**src/rtl/react_timer_multi.sv**
```systemverilog
// Multi-player reaction timer.
//
// A start pulse arms a round. After a pseudo-random delay of 1000..3047 ms the led
// lights and a BCD millisecond counter runs. Each channel latches the counter on its
// first debounced press. Pressing before the led lights marks the channel as a false
// start. When the round ends, the fastest valid channel is reported.
//
// Parameters: N_CH (channels, 1..8), DIGITS (BCD digits), CLK_HZ (clock frequency),
//             DB_MS (debounce window, in ms).
// Ports:
//   clk, rst      system clock; asynchronous active-high reset
//   start         single-cycle pulse that starts a round (honoured in IDLE/DONE only)
//   btn[N_CH]     raw active-high buttons
//   led           go-stimulus lamp
//   busy / done   round in progress / round finished
//   times         per-channel BCD times, channel 0 in the LSBs
//   false_start   per-channel early-press flags
//   winner        index of the fastest valid channel
//   no_winner     no channel captured a valid time
// Optional macro: REACT_BLANK_EN shows leading zero digits as 4'hF.
module react_timer_multi #(
  parameter int unsigned N_CH   = 2,
  parameter int unsigned DIGITS = 4,
  parameter int unsigned CLK_HZ = 50000000,
  parameter int unsigned DB_MS  = 10
) (
  input  logic                     clk,
  input  logic                     rst,
  input  logic                     start,
  input  logic [N_CH-1:0]          btn,
  output logic                     led,
  output logic                     busy,
  output logic                     done,
  output logic [N_CH*DIGITS*4-1:0] times,
  output logic [N_CH-1:0]          false_start,
  output logic [2:0]               winner,
  output logic                     no_winner
);

  localparam int unsigned W         = DIGITS * 4;
  localparam logic [31:0] TickMax   = 32'(CLK_HZ / 1000 - 1);
  localparam logic [7:0]  DbMax     = 8'(DB_MS - 1);
  localparam logic [W-1:0] AllNines = {DIGITS{4'h9}};
  localparam logic [N_CH-1:0] AllCh = '1;

  typedef enum logic [1:0] {StIdle, StWait, StRun, StDone} state_e;

  // 1 ms tick
  logic [31:0] div_q;
  logic        tick;

  assign tick = (div_q == TickMax);

  always_ff @(posedge clk or posedge rst) begin
    if (rst) begin
      div_q <= '0;
    end else if (tick) begin
      div_q <= '0;
    end else begin
      div_q <= div_q + 32'd1;
    end
  end

  // Free-running Fibonacci LFSR, taps 16,14,13,11
  logic [15:0] lfsr_q;

  always_ff @(posedge clk or posedge rst) begin
    if (rst) begin
      lfsr_q <= 16'hACE1;
    end else begin
      lfsr_q <= {lfsr_q[14:0], lfsr_q[15] ^ lfsr_q[13] ^ lfsr_q[12] ^ lfsr_q[10]};
    end
  end

  // Synchroniser and debouncer per channel
  logic [N_CH-1:0] sync1_q, sync2_q, db_q, db_prev_q, press;
  logic [7:0]      db_cnt_q [N_CH];

  always_ff @(posedge clk or posedge rst) begin
    if (rst) begin
      sync1_q   <= '0;
      sync2_q   <= '0;
      db_q      <= '0;
      db_prev_q <= '0;
      for (int i = 0; i < N_CH; i++) db_cnt_q[i] <= '0;
    end else begin
      sync1_q   <= btn;
      sync2_q   <= sync1_q;
      db_prev_q <= db_q;
      for (int i = 0; i < N_CH; i++) begin
        // Any cycle back at the debounced level restarts the stability window.
        if (sync2_q[i] == db_q[i]) begin
          db_cnt_q[i] <= '0;
        end else if (tick) begin
          if (db_cnt_q[i] == DbMax) begin
            db_q[i]     <= sync2_q[i];
            db_cnt_q[i] <= '0;
          end else begin
            db_cnt_q[i] <= db_cnt_q[i] + 8'd1;
          end
        end
      end
    end
  end

  assign press = db_q & ~db_prev_q;

  function automatic logic [W-1:0] bcd_inc(input logic [W-1:0] v);
    logic [W-1:0] r;
    logic         c;
    r = v;
    c = 1'b1;
    for (int d = 0; d < DIGITS; d++) begin
      if (c) begin
        if (r[d*4 +: 4] == 4'd9) begin
          r[d*4 +: 4] = 4'd0;
        end else begin
          r[d*4 +: 4] = r[d*4 +: 4] + 4'd1;
          c = 1'b0;
        end
      end
    end
    return r;
  endfunction

  // Round state
  state_e          state_q;
  logic [11:0]     delay_q;
  logic [W-1:0]    cnt_q;
  logic [W-1:0]    slot_q [N_CH];
  logic [N_CH-1:0] cap_q;
  logic [N_CH-1:0] fs_q;

  // Next-cycle view of captures, used so the winner is ready on DONE entry
  logic [N_CH-1:0] cap_now, cap_nxt, fs_nxt;
  logic            sat;
  logic [W-1:0]    slot_nxt [N_CH];
  logic [2:0]      win_idx;
  logic            any_cap;
  logic [W-1:0]    best;

  always_comb begin
    cap_now = '0;
    if (state_q == StRun) cap_now = press & ~cap_q & ~fs_q;
    cap_nxt = cap_q | cap_now;
    sat     = (state_q == StRun) && tick && (cnt_q == AllNines);
    fs_nxt  = fs_q;
    if (state_q == StWait) fs_nxt = fs_q | press;
    for (int i = 0; i < N_CH; i++) begin
      slot_nxt[i] = slot_q[i];
      if (cap_now[i]) begin
        slot_nxt[i] = cnt_q;
      end else if (fs_nxt[i] || (sat && !cap_q[i])) begin
        slot_nxt[i] = AllNines;
      end
    end
    // Strict less-than keeps the lowest index on ties; BCD orders like binary.
    win_idx = '0;
    any_cap = 1'b0;
    best    = AllNines;
    for (int i = 0; i < N_CH; i++) begin
      if (cap_nxt[i] && (!any_cap || slot_nxt[i] < best)) begin
        any_cap = 1'b1;
        best    = slot_nxt[i];
        win_idx = 3'(i);
      end
    end
  end

  always_ff @(posedge clk or posedge rst) begin
    if (rst) begin
      state_q   <= StIdle;
      delay_q   <= '0;
      cnt_q     <= '0;
      cap_q     <= '0;
      fs_q      <= '0;
      led       <= 1'b0;
      busy      <= 1'b0;
      done      <= 1'b0;
      winner    <= '0;
      no_winner <= 1'b0;
      for (int i = 0; i < N_CH; i++) slot_q[i] <= '0;
    end else begin
      unique case (state_q)
        StIdle, StDone: begin
          if (start) begin
            for (int i = 0; i < N_CH; i++) slot_q[i] <= '0;
            cap_q     <= '0;
            fs_q      <= '0;
            winner    <= '0;
            no_winner <= 1'b0;
            delay_q   <= 12'd1000 + {1'b0, lfsr_q[10:0]};
            busy      <= 1'b1;
            done      <= 1'b0;
            led       <= 1'b0;
            state_q   <= StWait;
          end
        end
        StWait: begin
          fs_q <= fs_nxt;
          for (int i = 0; i < N_CH; i++) slot_q[i] <= slot_nxt[i];
          if (fs_nxt == AllCh) begin
            busy      <= 1'b0;
            done      <= 1'b1;
            winner    <= '0;
            no_winner <= 1'b1;
            state_q   <= StDone;
          end else if (tick) begin
            if (delay_q == 12'd1) begin
              led     <= 1'b1;
              cnt_q   <= '0;
              state_q <= StRun;
            end else begin
              delay_q <= delay_q - 12'd1;
            end
          end
        end
        StRun: begin
          cap_q <= cap_nxt;
          for (int i = 0; i < N_CH; i++) slot_q[i] <= slot_nxt[i];
          if (((cap_nxt | fs_q) == AllCh) || sat) begin
            led       <= 1'b0;
            busy      <= 1'b0;
            done      <= 1'b1;
            winner    <= win_idx;
            no_winner <= !any_cap;
            state_q   <= StDone;
          end else if (tick) begin
            cnt_q <= bcd_inc(cnt_q);
          end
        end
        default: state_q <= StIdle;
      endcase
    end
  end

  assign false_start = fs_q;

  // Display formatting
  logic [W-1:0] disp [N_CH];
`ifdef REACT_BLANK_EN
  logic lead;
`endif

  always_comb begin
    times = '0;
`ifdef REACT_BLANK_EN
    lead = 1'b1;
`endif
    for (int i = 0; i < N_CH; i++) begin
      disp[i] = slot_q[i];
`ifdef REACT_BLANK_EN
      lead = 1'b1;
      for (int d = DIGITS - 1; d >= 1; d--) begin
        if (lead && slot_q[i][d*4 +: 4] == 4'd0) begin
          disp[i][d*4 +: 4] = 4'hF;
        end else begin
          lead = 1'b0;
        end
      end
`endif
      times[i*W +: W] = disp[i];
    end
  end

endmodule
```
**config.mk**
```make
export PLATFORM = asap7
export DESIGN_NAME = react_timer_multi
export DESIGN_NICKNAME = d
export VERILOG_FILES = /design/src/rtl/react_timer_multi.sv
export SDC_FILE = /design/constraint.sdc
export NUM_CORES = 1
export LEC_CHECK = 0
export ABC_AREA = 1
export ABC_CLOCK_PERIOD_IN_PS = 1520
export BUFFER_PORTS_ARGS = -buffer_cell BUFx2_ASAP7_75t_R
export CORE_MARGIN = 0.75
export CORE_UTILIZATION = 30
export CORNER = WC
export CTS_CLUSTER_DIAMETER = 5
export DETAILED_ROUTE_END_ITERATION = 6
export GPL_ROUTABILITY_DRIVEN = 0
export PLACE_DENSITY = 0.51
export SYNTH_ARGS = -nofsm -noshare
export SYNTH_HDL_FRONTEND = slang
export SYNTH_SLANG_ARGS = --single-unit
```
**constraint.sdc**
```tcl
# times in ps, capacitances in fF
create_clock -name clk -period 1520 [get_ports clk]
set_input_delay 0 -clock clk [delete_from_list [all_inputs] [get_ports clk]]
set_output_delay 0 -clock clk [all_outputs]
set_load 2 [all_outputs]
```
# Yosys cells after proc, flatten, opt, wreduce, memory -nomap -nowiden
# Index checks and enable logic that the tools add are counted.
[classes]
div_mod_pow = 0
eq_ne = 30
n_mux = 78
addsub = 9
n_shift = 0
n_mul = 0
order_cmp = 1
bitwise_logic = 14
reduce_logical = 33
[ops]
columns = ["op", "count"]
rows = [
  ["16-bit two-way mux", 10],
  ["32-bit two-way mux", 2],
  ["32-bit one-hot mux with 2 select lines", 1],
  ["12-bit two-way mux", 4],
  ["8-bit two-way mux", 6],
  ["32-bit by 1-bit adder with 32-bit output, second input constant", 1],
  ["32-bit by 16-bit == test with 1-bit output, second input constant", 1],
  ["16-bit one-hot mux with 2 select lines", 1],
  ["4-bit two-way mux", 7],
  ["1-bit two-way mux", 27],
  ["12-bit one-hot mux with 2 select lines", 1],
  ["7-bit AND reduction", 3],
  ["4-bit by 1-bit adder with 4-bit output, second input constant", 4],
  ["8-bit by 1-bit adder with 8-bit output, second input constant", 2],
  ["16-bit == test, second input constant", 1],
  ["4-bit == test, second input constant", 4],
  ["8-bit by 4-bit == test with 1-bit output, second input constant", 2],
  ["16-bit less-than comparator", 1],
  ["2-bit two-way mux", 8],
  ["10-bit by 11-bit adder with 12-bit output, first input constant", 1],
  ["12-bit by 1-bit == test with 1-bit output, second input constant", 1],
  ["2-bit by 1-bit inequality test with 1-bit output, second input constant", 6],
  ["2-bit inequality test, second input constant", 6],
  ["1-bit one-hot mux with 3 select lines", 4],
  ["26 further kinds", 61],
]
[totals]
wordCells = 189
input_bits = 5
n_memories = 0
latch_bits = 0
ram_bits = 0
rom_bits = 0
register_bits = 145

# Depth between registers and ports, before layout
# Gate-level depths: netlist (run 1).
[logic_depth]
ltp_word = 23
mapped_depth = 19
mapped_depth_nobuf = 18

# Worst setup path before layout (run 1)
# Ideal clock, no wire load.
[synth_timing]
path_kind = "register to register"
start = "register div_q[0]"
end = "register div_q[28]"
path_stages_with_launch = 14
period_less_slack_ps = 635.6
setup_time_ps = 34.6
n_path_buf = 0
arrival_ps = 600.9
slack_ps = 884.4
cell_sequence = "DFFASRHQNx1 -> NOR2x2 -> NAND2x2 -> NOR2x1 -> AND3x2 -> INVx1 -> OR3x1 -> NOR2x1 -> AND3x4 -> AND3x4 -> AND2x4 -> NAND2x2 -> OR3x1 -> XOR2x2"
[synth_via]
elab_chain_len = 2
elab_cells_between_ends = 3
cone_classes = "1 x add/sub; 1 x eq/ne; 1 x mux"
[synth_rtl]
columns = ["item", "line_no", "source"]
rows = [
  ["from (decl)", "49", "logic [31:0] div_q;"],
  ["from (signal assigned)", "60", "div_q <= div_q + 32'd1;"],
  ["32-bit by 1-bit adder with 32-bit output or 32-bit by 16-bit == test with 1-bit output (tied branches)", "60, 52", ""],
  ["32-bit two-way mux *", "57", "end else if (tick) begin"],
]
# Mark *: on every way between the ends. The rest lies on a longest branch, timed or not.
# A chain may end at the register's enable or synchronous reset.

# Final worst setup path (run 1)
[layout_timing]
start = "register state_q[1]"
end = "register winner[0]"
[layout_via]
elab_chain_len = 14
elab_cells_between_ends = 35
cone_classes = "1 x order compare; 8 x eq/ne; 11 x mux; 2 x bitwise; 13 x reduce/logical"
[layout_rtl]
columns = ["item", "line_no", "source"]
rows = [
  ["from (decl)", "127", "state_e state_q;"],
  ["from (signal assigned)", "172", "state_q <= StIdle;"],
  ["from (signal assigned)", "196", "state_q <= StWait;"],
  ["from (signal assigned)", "207", "state_q <= StDone;"],
  ["2-bit == test", "144, 146, 184", ""],
  ["1-bit logical AND (2 in a row)", "146", "sat = (state_q == StRun) && tick && (cnt_q == AllNines);"],
  ["1-bit logical AND", "153", "end else if (fs_nxt[i] || (sat && !cap_q[i])) begin"],
  ["1-bit logical OR", "153", ""],
  ["16-bit two-way mux", "153", ""],
  ["16-bit two-way mux", "151", "if (cap_now[i]) begin"],
  ["16-bit two-way mux", "162", "if (cap_nxt[i] && (!any_cap || slot_nxt[i] < best)) begin"],
  ["16-bit less-than comparator", "162", ""],
  ["1-bit logical OR", "162", ""],
  ["1-bit logical AND", "162", ""],
  ["1-bit two-way mux", "162", ""],
  ["3-bit two-way mux", "221", "if (((cap_nxt | fs_q) == AllCh) || sat) begin"],
  ["3-bit one-hot mux with 3 select lines", "184", "unique case (state_q)"],
  ["to (signal assigned)", "225", "winner <= win_idx;"],
  ["to (decl)", "36", "output logic [2:0] winner,"],
]
# Several ways; a longest one is shown, not always the timed one. The select of a mux whose other input is x is not followed.

==> results of run 1 <==
routing by layer:
metal,up-vias,part of all wire [%],track usage [%]
M4,47,5.8,1.775
M6,0,0,0
M5,0,1.5,1.593
M3,299,51,14.01
M2,5067,42,16.32
M1,3363,-,-
M7,-,0,0
worst max-delay path, cell delays in order, from the launching register on:
cell	delay, ps
DFFASRHQNx1	117
INVx1	46
AND3x2	87
AND2x2	108
NOR2x2	125
INVx1	169
NAND2x1	45
XNOR2x2	54
NOR2x1	18
NAND2x1	23
NOR2x1	20
NAND2x1	22
AOI21x1	18
OAI21x1	24
sequential cells by signal, indices dropped and copies added (netlist names), 2 cells and up:
register,count
delay_q,12
lfsr_q,16
db_prev_q,2
db_q,2
sync2_q,2
state_q,2
cap_q,2
times,32
false_start,2
sync1_q,2
div_q,32
cnt_q,16
db_cnt_q,16
cell type report:
type,count,area [µm²]
multi-input cells,608,64.25
inverters,172,7.713
tie cells,145,6.342
flip-flops and latches,143,54.21
well taps,152,4.432
fillers,2116,277.0
clock inverters,9,0.9040
repair buffers,69,5.161
clock buffers,23,4.345
power groups by stage:
stage / Clock [W] / Combinational (W) / Sequential [W]
after floorplan: 0 / 0.00000502 / 0.0000544
after global placement: 0 / 0.00000574 / 0.0000542
after detailed placement: 0 / 0.00000575 / 0.0000542
after CTS: 0.0000883 / 0.00000650 / 0.0000529
after global routing: 0.0000923 / 0.00000703 / 0.0000529
final: 0.0000870 / 0.00000650 / 0.0000529
per-stage QoR:
stage / hold slack (ps) / power, W / instances / utilization [%]
final: 12.65 / 0.0001464 / 1321 / 34.72
after global placement: 6.955 / 0.00005999 / 1267 / 33.09
after global routing: 5.959 / 0.0001522 / 1321 / 34.72
after floorplan: -18.86 / 0.00005947 / 1099 / -
after detailed placement: 6.963 / 0.00005999 / 1267 / 33.09
after CTS: 6.054 / 0.0001478 / 1321 / 34.72
path summary, 6_finish.rpt:
path / endpoint / start / slack (ps)
max in group asynchronous: lfsr_q[5] / rst / 1360
min: cap_q[1] / start / 13
max reg2reg: winner[0] / state_q[1] / 600
min reg2reg: lfsr_q[12] / lfsr_q[11] / 63
max: winner[0] / state_q[1] / 600
min in group asynchronous: div_q[26] / rst / 17
kinds of logic after synthesis:
logic type,count (synthesis),synth area share [%]
AND/OR/NAND/NOR,348,25.87
AO/OA/AOI/OAI,218,18.82
buffers and inverters,203,7.989
other,2,0.06790
flip-flops,143,42.07
XOR/XNOR,40,4.979
adder cells (fa/ha/maj),2,0.2037
synthesized netlist by cell type, drive strengths merged:
library cell / instances
MAJ: 2
TIELO: 1
OR3: 19
AND4: 17
OR5: 1
XOR2: 32
TIEHI: 1
AOI21: 34
DFFASRHQN: 143
NOR3: 5
AO32: 7
OR4: 1
NOR2: 100
AO22: 25
AOI22: 3
AO21: 57
OA211: 4
XNOR2: 8
AND3: 62
BUF: 31
OR2: 4
AND5: 8
OA21: 22
INV: 172
AND2: 44
OAI21: 54
OAI22: 12
NAND2: 80
NAND3: 7
==> metrics.md, run 1 <==
| Metric | Value |
|---|---|
| Clock buffer count from CTS | `17` |
| Slew headroom | `18.03%` |
| Worst Tran Pin Value | `262.3 ps` |
| DR WL M4 | `158 µm` |
| P per Cell Area | `around 990 nW/µm²` |
| Fin area | `147.4 µm²` |
| Synth cell types | `40` |
| Nets@finish | `1161` |
| Ratio of cells with drive above 1 in the final layout | `21.21%` |
| Hold Crit Depth | `7` |
| Number of antenna-violating nets in the routed design | `0` |
| Top post-synthesis cells by area | `DFFASRHQNx1 42%, NOR2x1 6.1%, INVx1 5.6%` |
| Synth warn | `1` |
| Sequential area share after synthesis | `42.07%` |
| Dpl hpwl | `2.015 mm` |
| Pleak | `1681 nW` |
| Sw Ratio | `28.97%` |
| Status | `completed` |
| Commonest non-fill, non-tap cell in the layout | `INVx1` |
| Total number of vias | `8776` |
| Setup TNS | `0 ps` |
| Final setup vio count | `0` |
| CP Launch Type | `flip-flop` |
| Min-Delay Path Class | `in -> reg` |
| Die Span Y | `22.22 µm` |
| Crit path time final | `920.3 ps` |
| Max Cap Violations | `0` |
| Root Buffer | `BUFx4` |
| Worst IR Drop VDD | `about 0.42 mV` |
| Core area | `between 400 and 500 µm²` |
| Clk sinks | `143` |
| Pre-CTS WS | `598.6 ps` |
| Reg2reg path depth | `13` |
| I/O pin total | `46` |
| Buffers added on ports | `43` |
| Clk_skew | `9.224 ps` |
| Seq pwr share | `36.2%` |
| Wire length on M3 | `between 1 and 1.5 mm` |
| Global Route Usage Sum | `6.906%` |
| Die W | `22.22 µm` |
| CP endpoint kind | `flip-flop` |
| TritonCTS clock tree | `built` |
| First-pass GRT wire length | `around 4.2 mm` |
| Yosys top cell area share | `42.07%` |
| Placed Area | `roughly 140 µm²` |
| Worst EP arrival | `1018 ps` |
| Switching power of the nets | `0.00004242 W` |
| Number of synthesized register bits | `about 140` |
| Synth Area per Inst | `0.1348 µm²` |
| Wirelength per Cell | `approximately 2 µm` |
| # DRC | `0` |
| Hold-fix buffers at CTS | `22` |
| Diodes inserted | `0` |
| Worst-path fanout max | `24` |
| Area of the die | `between 400 and 500 µm²` |
| Setup Buffers After CTS | `0` |
| Mapped Cells | `956` |
| Via/cell ratio | `6.643` |
| Max-slew violations | `0` |
| Fin crit share | `60.55%` |
| Synthesized cell area | `128.8 µm²` |
| Final number of hold-violating endpoints | `0` |
| Vias in the first global route | `approximately 7900` |
| Pre-Repair DR Iteration Count | `6` |
| DRT Wirelength | `2.707 mm` |
| Clock share of power | `59.4%` |
| Clock latency on the worst-skew pair | `132 ps` |
| FMAX | `1087 MHz` |
| Pint | `about 0.00010 W` |
| Largest area contributor in the netlist | `DFFASRHQNx1` |
| M2 wire length | `1.128 mm` |
| Synthesis-to-layout area growth | `14.37%` |
| Pin count of the biggest net entering global routing | `64` |
| Placement row count | `76` |
| CP required | `1617 ps` |
| WS Path Type | `reg -> reg` |
| H-tree depth | `4` |
| Starting Density | `30.36%` |
| Setup WS post-layout | `599.7 ps` |
| Comb pwr share | `4.4%` |
| GRT overflow | `0` |
| First-iteration detailed-routing DRC count | `168` |
| Clock slew at reported path FFs | `roughly 26 ps` |
| RSZ-0062 raised after global routing | `no` |
| Clock buffer depth | `2` |
| Commonest cells after routing, fill and taps aside | `163 x INVx1, 143 x DFFASRHQNx1, 143 x TIEHIx1` |
Power figures use the tool's default switching activity.
==> run 2: changes to the inputs <==
--- a/config.mk
+++ b/config.mk
@@ -6,7 +6,7 @@
 export NUM_CORES = 1
 export LEC_CHECK = 0
 export ABC_AREA = 1
-export ABC_CLOCK_PERIOD_IN_PS = 1520
+export ABC_CLOCK_PERIOD_IN_PS = 760
 export BUFFER_PORTS_ARGS = -buffer_cell BUFx2_ASAP7_75t_R
 export CORE_MARGIN = 0.75
 export CORE_UTILIZATION = 30
@@ -14,7 +14,7 @@
 export CTS_CLUSTER_DIAMETER = 5
 export DETAILED_ROUTE_END_ITERATION = 6
 export GPL_ROUTABILITY_DRIVEN = 0
-export PLACE_DENSITY = 0.51
+export PLACE_DENSITY = 0.53
 export SYNTH_ARGS = -nofsm -noshare
 export SYNTH_HDL_FRONTEND = slang
 export SYNTH_SLANG_ARGS = --single-unit
==> constraint.sdc (replaced) <==
# times in ps, capacitances in fF
create_clock -name clk -period 760 [get_ports clk]
set_input_delay 0 -clock clk [delete_from_list [all_inputs] [get_ports clk]]
set_output_delay 0 -clock clk [all_outputs]
set_load 2 [all_outputs]
==> run 2 against run 1 <==
Effect of this change:
- largest power group unchanged
- via count rose by 1.7%
- global-route usage rose by 0.069 points
- critical path depth increased by 3
- power rose by 99%
- highest routed layer unchanged
- die area stayed put
==> metrics.md, run 2 (synthesis gave the netlist of run 1 again) <==
| Metric | Value |
|---|---|
| Pin count of the biggest net entering global routing | `64` |
| Placement row count | `76` |
| RSZ-0062 raised after global routing | `no` |
| Die W | `22.22 µm` |
| CP endpoint kind | `flip-flop` |
| Clock buffer count from CTS | `17` |
| TritonCTS clock tree | `built` |
| Die Span Y | `between 20 and 25 µm` |
| Worst IR Drop VDD | `between 0.8 and 0.9 mV` |
| Reg2Reg Launch Point | `state_q[0]` |
| Root Buffer | `BUFx4` |
| DRT Wirelength | `between 2 and 3 mm` |
| Final setup vio count | `0` |
| Reg2reg path depth | `16` |
| FF+latch area | `54.21 µm²` |
| H-tree depth | `4` |
| Max Cap Violations | `0` |
| Commonest non-fill, non-tap cell in the layout | `INVx1` |
| Starting Density | `30.36%` |
| Clk sinks | `143` |
| P per Cell Area | `1959 nW/µm²` |
| Worst Tran Pin Value | `between 200 and 250 ps` |
| Setup WS post-layout | `49.24 ps` |
| Crit path time final | `710.8 ps` |
| M2 GRT Util | `16.61%` |
| Synthesis-to-layout area growth | `15.63%` |
| Commonest cells after routing, fill and taps aside | `163 x INVx1, 143 x DFFASRHQNx1, 143 x TIEHIx1` |
| Total number of vias | `between 8000 and 9000` |
| Register-to-register setup slack | `49 ps` |
| First-pass GRT wire length | `around 4.3 mm` |
| Global Route Usage Sum | `6.975%` |
| FMAX | `1407 MHz` |
| Clk_skew | `8.562 ps` |
| Worst-path fanout max | `11` |
| Cell count after placement | `1283` |
| M2 wire length | `1.151 mm` |
| Global route hottest layer | `M2` |
| Worst EP arrival | `approximately 810 ps` |
| Clock slew at reported path FFs | `25 ps` |
| Clock latency on the worst-skew pair | `129 ps` |
| WS Path Type | `reg -> reg` |
| GRT overflow | `0` |
| Status | `completed` |
| CP required | `856 ps` |
| FILL cells | `2082` |
| Slew headroom | `between 20% and 30%` |
| # DRC | `0` |
| Pleak | `1723 nW` |
| Area taken by multi-input logic gates | `64.25 µm²` |
| Setup TNS | `0 ps` |
| Wirelength per Cell | `2.033 µm` |
| Core area | `approximately 420 µm²` |
| Buffers added on ports | `43` |
| Dpl hpwl | `2.007 mm` |
| DR WL M4 | `168 µm` |
| CP Launch Type | `flip-flop` |
| Crit path from | `state_q[0]` |
| M4 Usage GRT | `approximately 1.9%` |
| Worst hold start | `start` |
| Pre-Repair DR Iteration Count | `3` |
| Worst r2r dst | `winner[0]` |
| Min-Delay Path Class | `in -> reg` |
| Ratio of cells with drive above 1 in the final layout | `22.28%` |
| Nets@finish | `1177` |
| Area of the die | `493.9 µm²` |
| Wire length on M3 | `1.362 mm` |
| Diodes inserted | `0` |
| Hold Crit Depth | `7` |
| Final number of hold-violating endpoints | `0` |
| Pre-CTS WS | `58.16 ps` |
| Fin crit share | `around 94%` |
| Power, Total | `0.0002918 W` |
| I/O pin total | `46` |
| Number of antenna-violating nets in the routed design | `0` |
| Min-Delay Endpoint | `cap_q[1]` |
| First-iteration detailed-routing DRC count | `250` |
| Vias in the first global route | `between 8000 and 9000` |
| Layout Cells excl Fill | `1337` |
| Hold-fix buffers at CTS | `22` |
| Max-slew violations | `0` |
| Setup Buffers After CTS | `0` |
| Clock buffer depth | `2` |
| Grt M3 use | `14.27%` |
| Via/cell ratio | `6.678` |
==> run 2: final cells by class <==
class,count,share of cell area (%)
Tie cell,145,4.257
Multi-Input combinational cell,608,43.13
Sequential cell,143,36.39
Clock buffer,24,3.044
Tap cell,152,2.975
Inverter,172,5.197
Timing Repair Buffer,85,4.335
Clock inverter,8,0.6753
==> run 2: per-stage QoR <==
stage                     utilization [%]  cell area [µm²]  hold WS, ps
final                               35.10            149.0        11.65
after global routing                35.10            149.0        5.358
after CTS                           35.10            149.0        6.532
after detailed placement            33.40            141.8        6.980
after global placement              33.40            141.8        6.834
after floorplan                         -            135.1       -18.86
==> run 2: how the worst max path moves through the flow <==
stage	end	cells after the start
4_1_cts	winner[0]	17
3_5_place_dp	winner[0]	17
2_1_floorplan	div_q[28]	13
5_1_grt	winner[0]	16
6_report	winner[0]	16
3_3_place_gp	winner[0]	15
==> run 2: worst max-delay path, cell delays in order, from the launching register on <==
cell and delay (ps):
DFFASRHQNx1 119, INVx2 35, NOR2x2 35, NAND3x1 44, INVx1 21, NAND2x1 30
NOR2x2 25, AOI21x1 86, AO21x1 75, OAI21x1 37, NAND2x1 31, NOR2x1 23
NAND2x1 23, NOR2x1 20, NAND2x1 25, AOI21x1 19, OAI21x1 20
==> run 2: routing by layer <==
metal	vias up	share of wire, %
M7	-	0
M6	0	0
M5	0	1.3
M4	44	6.2
M3	341	50
M2	5148	42
M1	3395	-
==> run 2: power by group <==
group	internal [W]	switching, W
clock	0.000101	0.0000731
sequential	0.000105	0.000000133
combinational	0.00000186	0.00000865
==> run 3: changes to the inputs <==
--- a/config.mk
+++ b/config.mk
@@ -8,7 +8,6 @@
 export ABC_AREA = 1
 export ABC_CLOCK_PERIOD_IN_PS = 760
 export BUFFER_PORTS_ARGS = -buffer_cell BUFx2_ASAP7_75t_R
-export CORE_MARGIN = 0.75
 export CORE_UTILIZATION = 30
 export CORNER = WC
 export CTS_CLUSTER_DIAMETER = 5
==> run 3 against run 2 <==
Effect of this change:
- count of clock-buffer cells in the layout down 2
- combinational power hardly changed
- fmax down 0.68%
- sequential power is essentially flat
- clock power about the same
- largest cell class unchanged
- first-iteration DRC count shrank 37%
- critical path type unchanged
==> metrics.md, run 3 (synthesis gave the netlist of run 1 again) <==
| Metric | Value |
|---|---|
| Crit path time final | `715.6 ps` |
| Fin area | `148.7 µm²` |
| Slew headroom | `approximately a quarter` |
| # DRC | `0` |
| CP Launch Type | `flip-flop` |
| Core area | `424.4 µm²` |
| Number of antenna-violating nets in the routed design | `0` |
| Seq pwr share | `36.3%` |
| First-iteration detailed-routing DRC count | `158` |
| Clock share of power | `59.6%` |
| Worst Tran Pin Value | `236.6 ps` |
| Starting Density | `30.36%` |
| Hold WS | `approximately 17 ps` |
| Hold Crit Depth | `7` |
| Final number of hold-violating endpoints | `0` |
| Min-Delay Path Class | `in -> reg` |
| H-tree depth | `4` |
| Setup TNS | `0 ps` |
| Diodes inserted | `0` |
| Cell count after placement | `about 1300` |
| FMAX | `between 1000 and 1500 MHz` |
| First-pass GRT wire length | `roughly 4.4 mm` |
| Reg2reg path depth | `17` |
| Highest routed layer | `M6` |
| Wirelength per Cell | `approximately 2.1 µm` |
| Commonest non-fill, non-tap cell in the layout | `INVx1` |
| Clock slew at reported path FFs | `25 ps` |
| FF+latch area | `54.21 µm²` |
| Clock buffer depth | `2` |
| Global Route Usage Sum | `6.781%` |
| Total number of vias | `between 8000 and 9000` |
| Clock buffer count from CTS | `17` |
| Commonest cells after routing, fill and taps aside | `163 x INVx1, 143 x DFFASRHQNx1, 143 x TIEHIx1` |
| Comb pwr share | `slightly above 4%` |
| Root Buffer | `BUFx4` |
| Worst IR Drop VDD | `around 0.95 mV` |
| Worst-path fanout max | `8` |
| Max Cap Violations | `0` |
| Placed Area | `141.6 µm²` |
| DR WL M4 | `150 µm` |
| Worst EP arrival | `811 ps` |
| Status | `completed` |
| Buffers added on ports | `between 40 and 50` |
| Sw Ratio | `28.56%` |
| Ratio of cells with drive above 1 in the final layout | `22.28%` |
| Die Span Y | `~23 µm` |
| Layout Cells excl Fill | `between 1000 and 1500` |
| RSZ-0062 raised after global routing | `no` |
| Final setup vio count | `0` |
| CP endpoint kind | `flip-flop` |
| Switching power of the nets | `between 0.00008 and 0.00009 W` |
| Die W | `22.72 µm` |
| P per Cell Area | `roughly 2000 nW/µm²` |
| Area of the die | `516.3 µm²` |
| M2 wire length | `1.192 mm` |
| Synthesis-to-layout area growth | `15.38%` |
| Pint | `0.0002063 W` |
| WS Path Type | `reg -> reg` |
| Max-slew violations | `0` |
| CP required | `856 ps` |
| Via/cell ratio | `6.623` |
| FILL cells | `around 2100` |
| I/O pin total | `46` |
| Placement row count | `76` |
| Setup Buffers After CTS | `0` |
| Dpl hpwl | `2.015 mm` |
| Clock latency on the worst-skew pair | `129 ps` |
| Nets@finish | `approximately 1200` |
| Clk sinks | `143` |
| TritonCTS clock tree | `built` |
| Fin crit share | `94.16%` |
| Wire length on M3 | `around 1.4 mm` |
| DRT Wirelength | `2.788 mm` |
| Vias in the first global route | `8248` |
| GRT overflow | `0` |
| Area taken by multi-input logic gates | `64.25 µm²` |
| Clk_skew | `8.315 ps` |
| Pleak | `1718 nW` |
| Pre-Repair DR Iteration Count | `4` |
| Power, Total | `between 0.0002 and 0.0003 W` |
| Pin count of the biggest net entering global routing | `between 70 and 80` |
## run 3: repair_timing
item                                    CTS  global route
hold buffers                             23             0
endpoints found under the setup margin    0             0
endpoints found under the hold margin    87             0
## run 3: path summary, 6_finish.rpt
path	from	endpoint	slack [ps]
setup / recovery	div_q[7]	winner[0]	44
max in group asynchronous	rst	div_q[12]	571
min in group asynchronous	rst	lfsr_q[15]	18
hold / removal	start	cap_q[1]	17
setup reg to reg	div_q[7]	winner[0]	44
hold reg to reg	lfsr_q[11]	lfsr_q[12]	61
## run 3: power by group through the flow
stage	logic [W]	registers [W]	clock network, W
after floorplan	0.00000880	0.000108	0
after global placement	0.0000103	0.000108	0
after detailed placement	0.0000103	0.000108	0
after CTS	0.0000119	0.000106	0.000177
after global routing	0.0000131	0.000105	0.000183
final	0.0000120	0.000106	0.000174
## run 3: per-layer routing
metal,vias to the layer above,global-route usage (%)
M1,3395,-
M2,5146,15.89
M3,275,14.09
M4,37,1.838
M5,2,1.159
M6,0,0
M7,-,0
## run 3: area by class of cell
cell class / count / area share (%)
Clock inverter: 10 / 0.5885
Timing Repair Buffer: 85 / 4.315
Tie cell: 145 / 4.266
Tap cell: 152 / 2.982
Inverter: 172 / 5.208
Multi-Input combinational cell: 608 / 43.22
Clock buffer: 22 / 2.952
Sequential cell: 143 / 36.47
## run 3: stage by stage
step           setup slack [ps]  util (%)
5_1_grt                   5.524     35.03
2_1_floorplan             124.4         -
3_5_place_dp              49.26     33.37
3_3_place_gp              51.65     33.37
4_1_cts                   45.78     35.03
6_report                  44.35     35.03
## run 3: critical path, cell delays in order (launching register included)
cell,delay [ps]
DFFASRHQNx1,113
INVx1,47
NOR2x1,32
NAND2x1,24
NOR2x1,20
NAND2x1,32
NOR2x2,42
NAND2x1,43
OAI21x1,60
OAI22x1,65
OAI21x1,35
OAI21x1,25
NOR2x1,29
NAND2x1,23
NOR2x1,21
NAND2x1,23
AOI21x1,18
OAI21x1,23
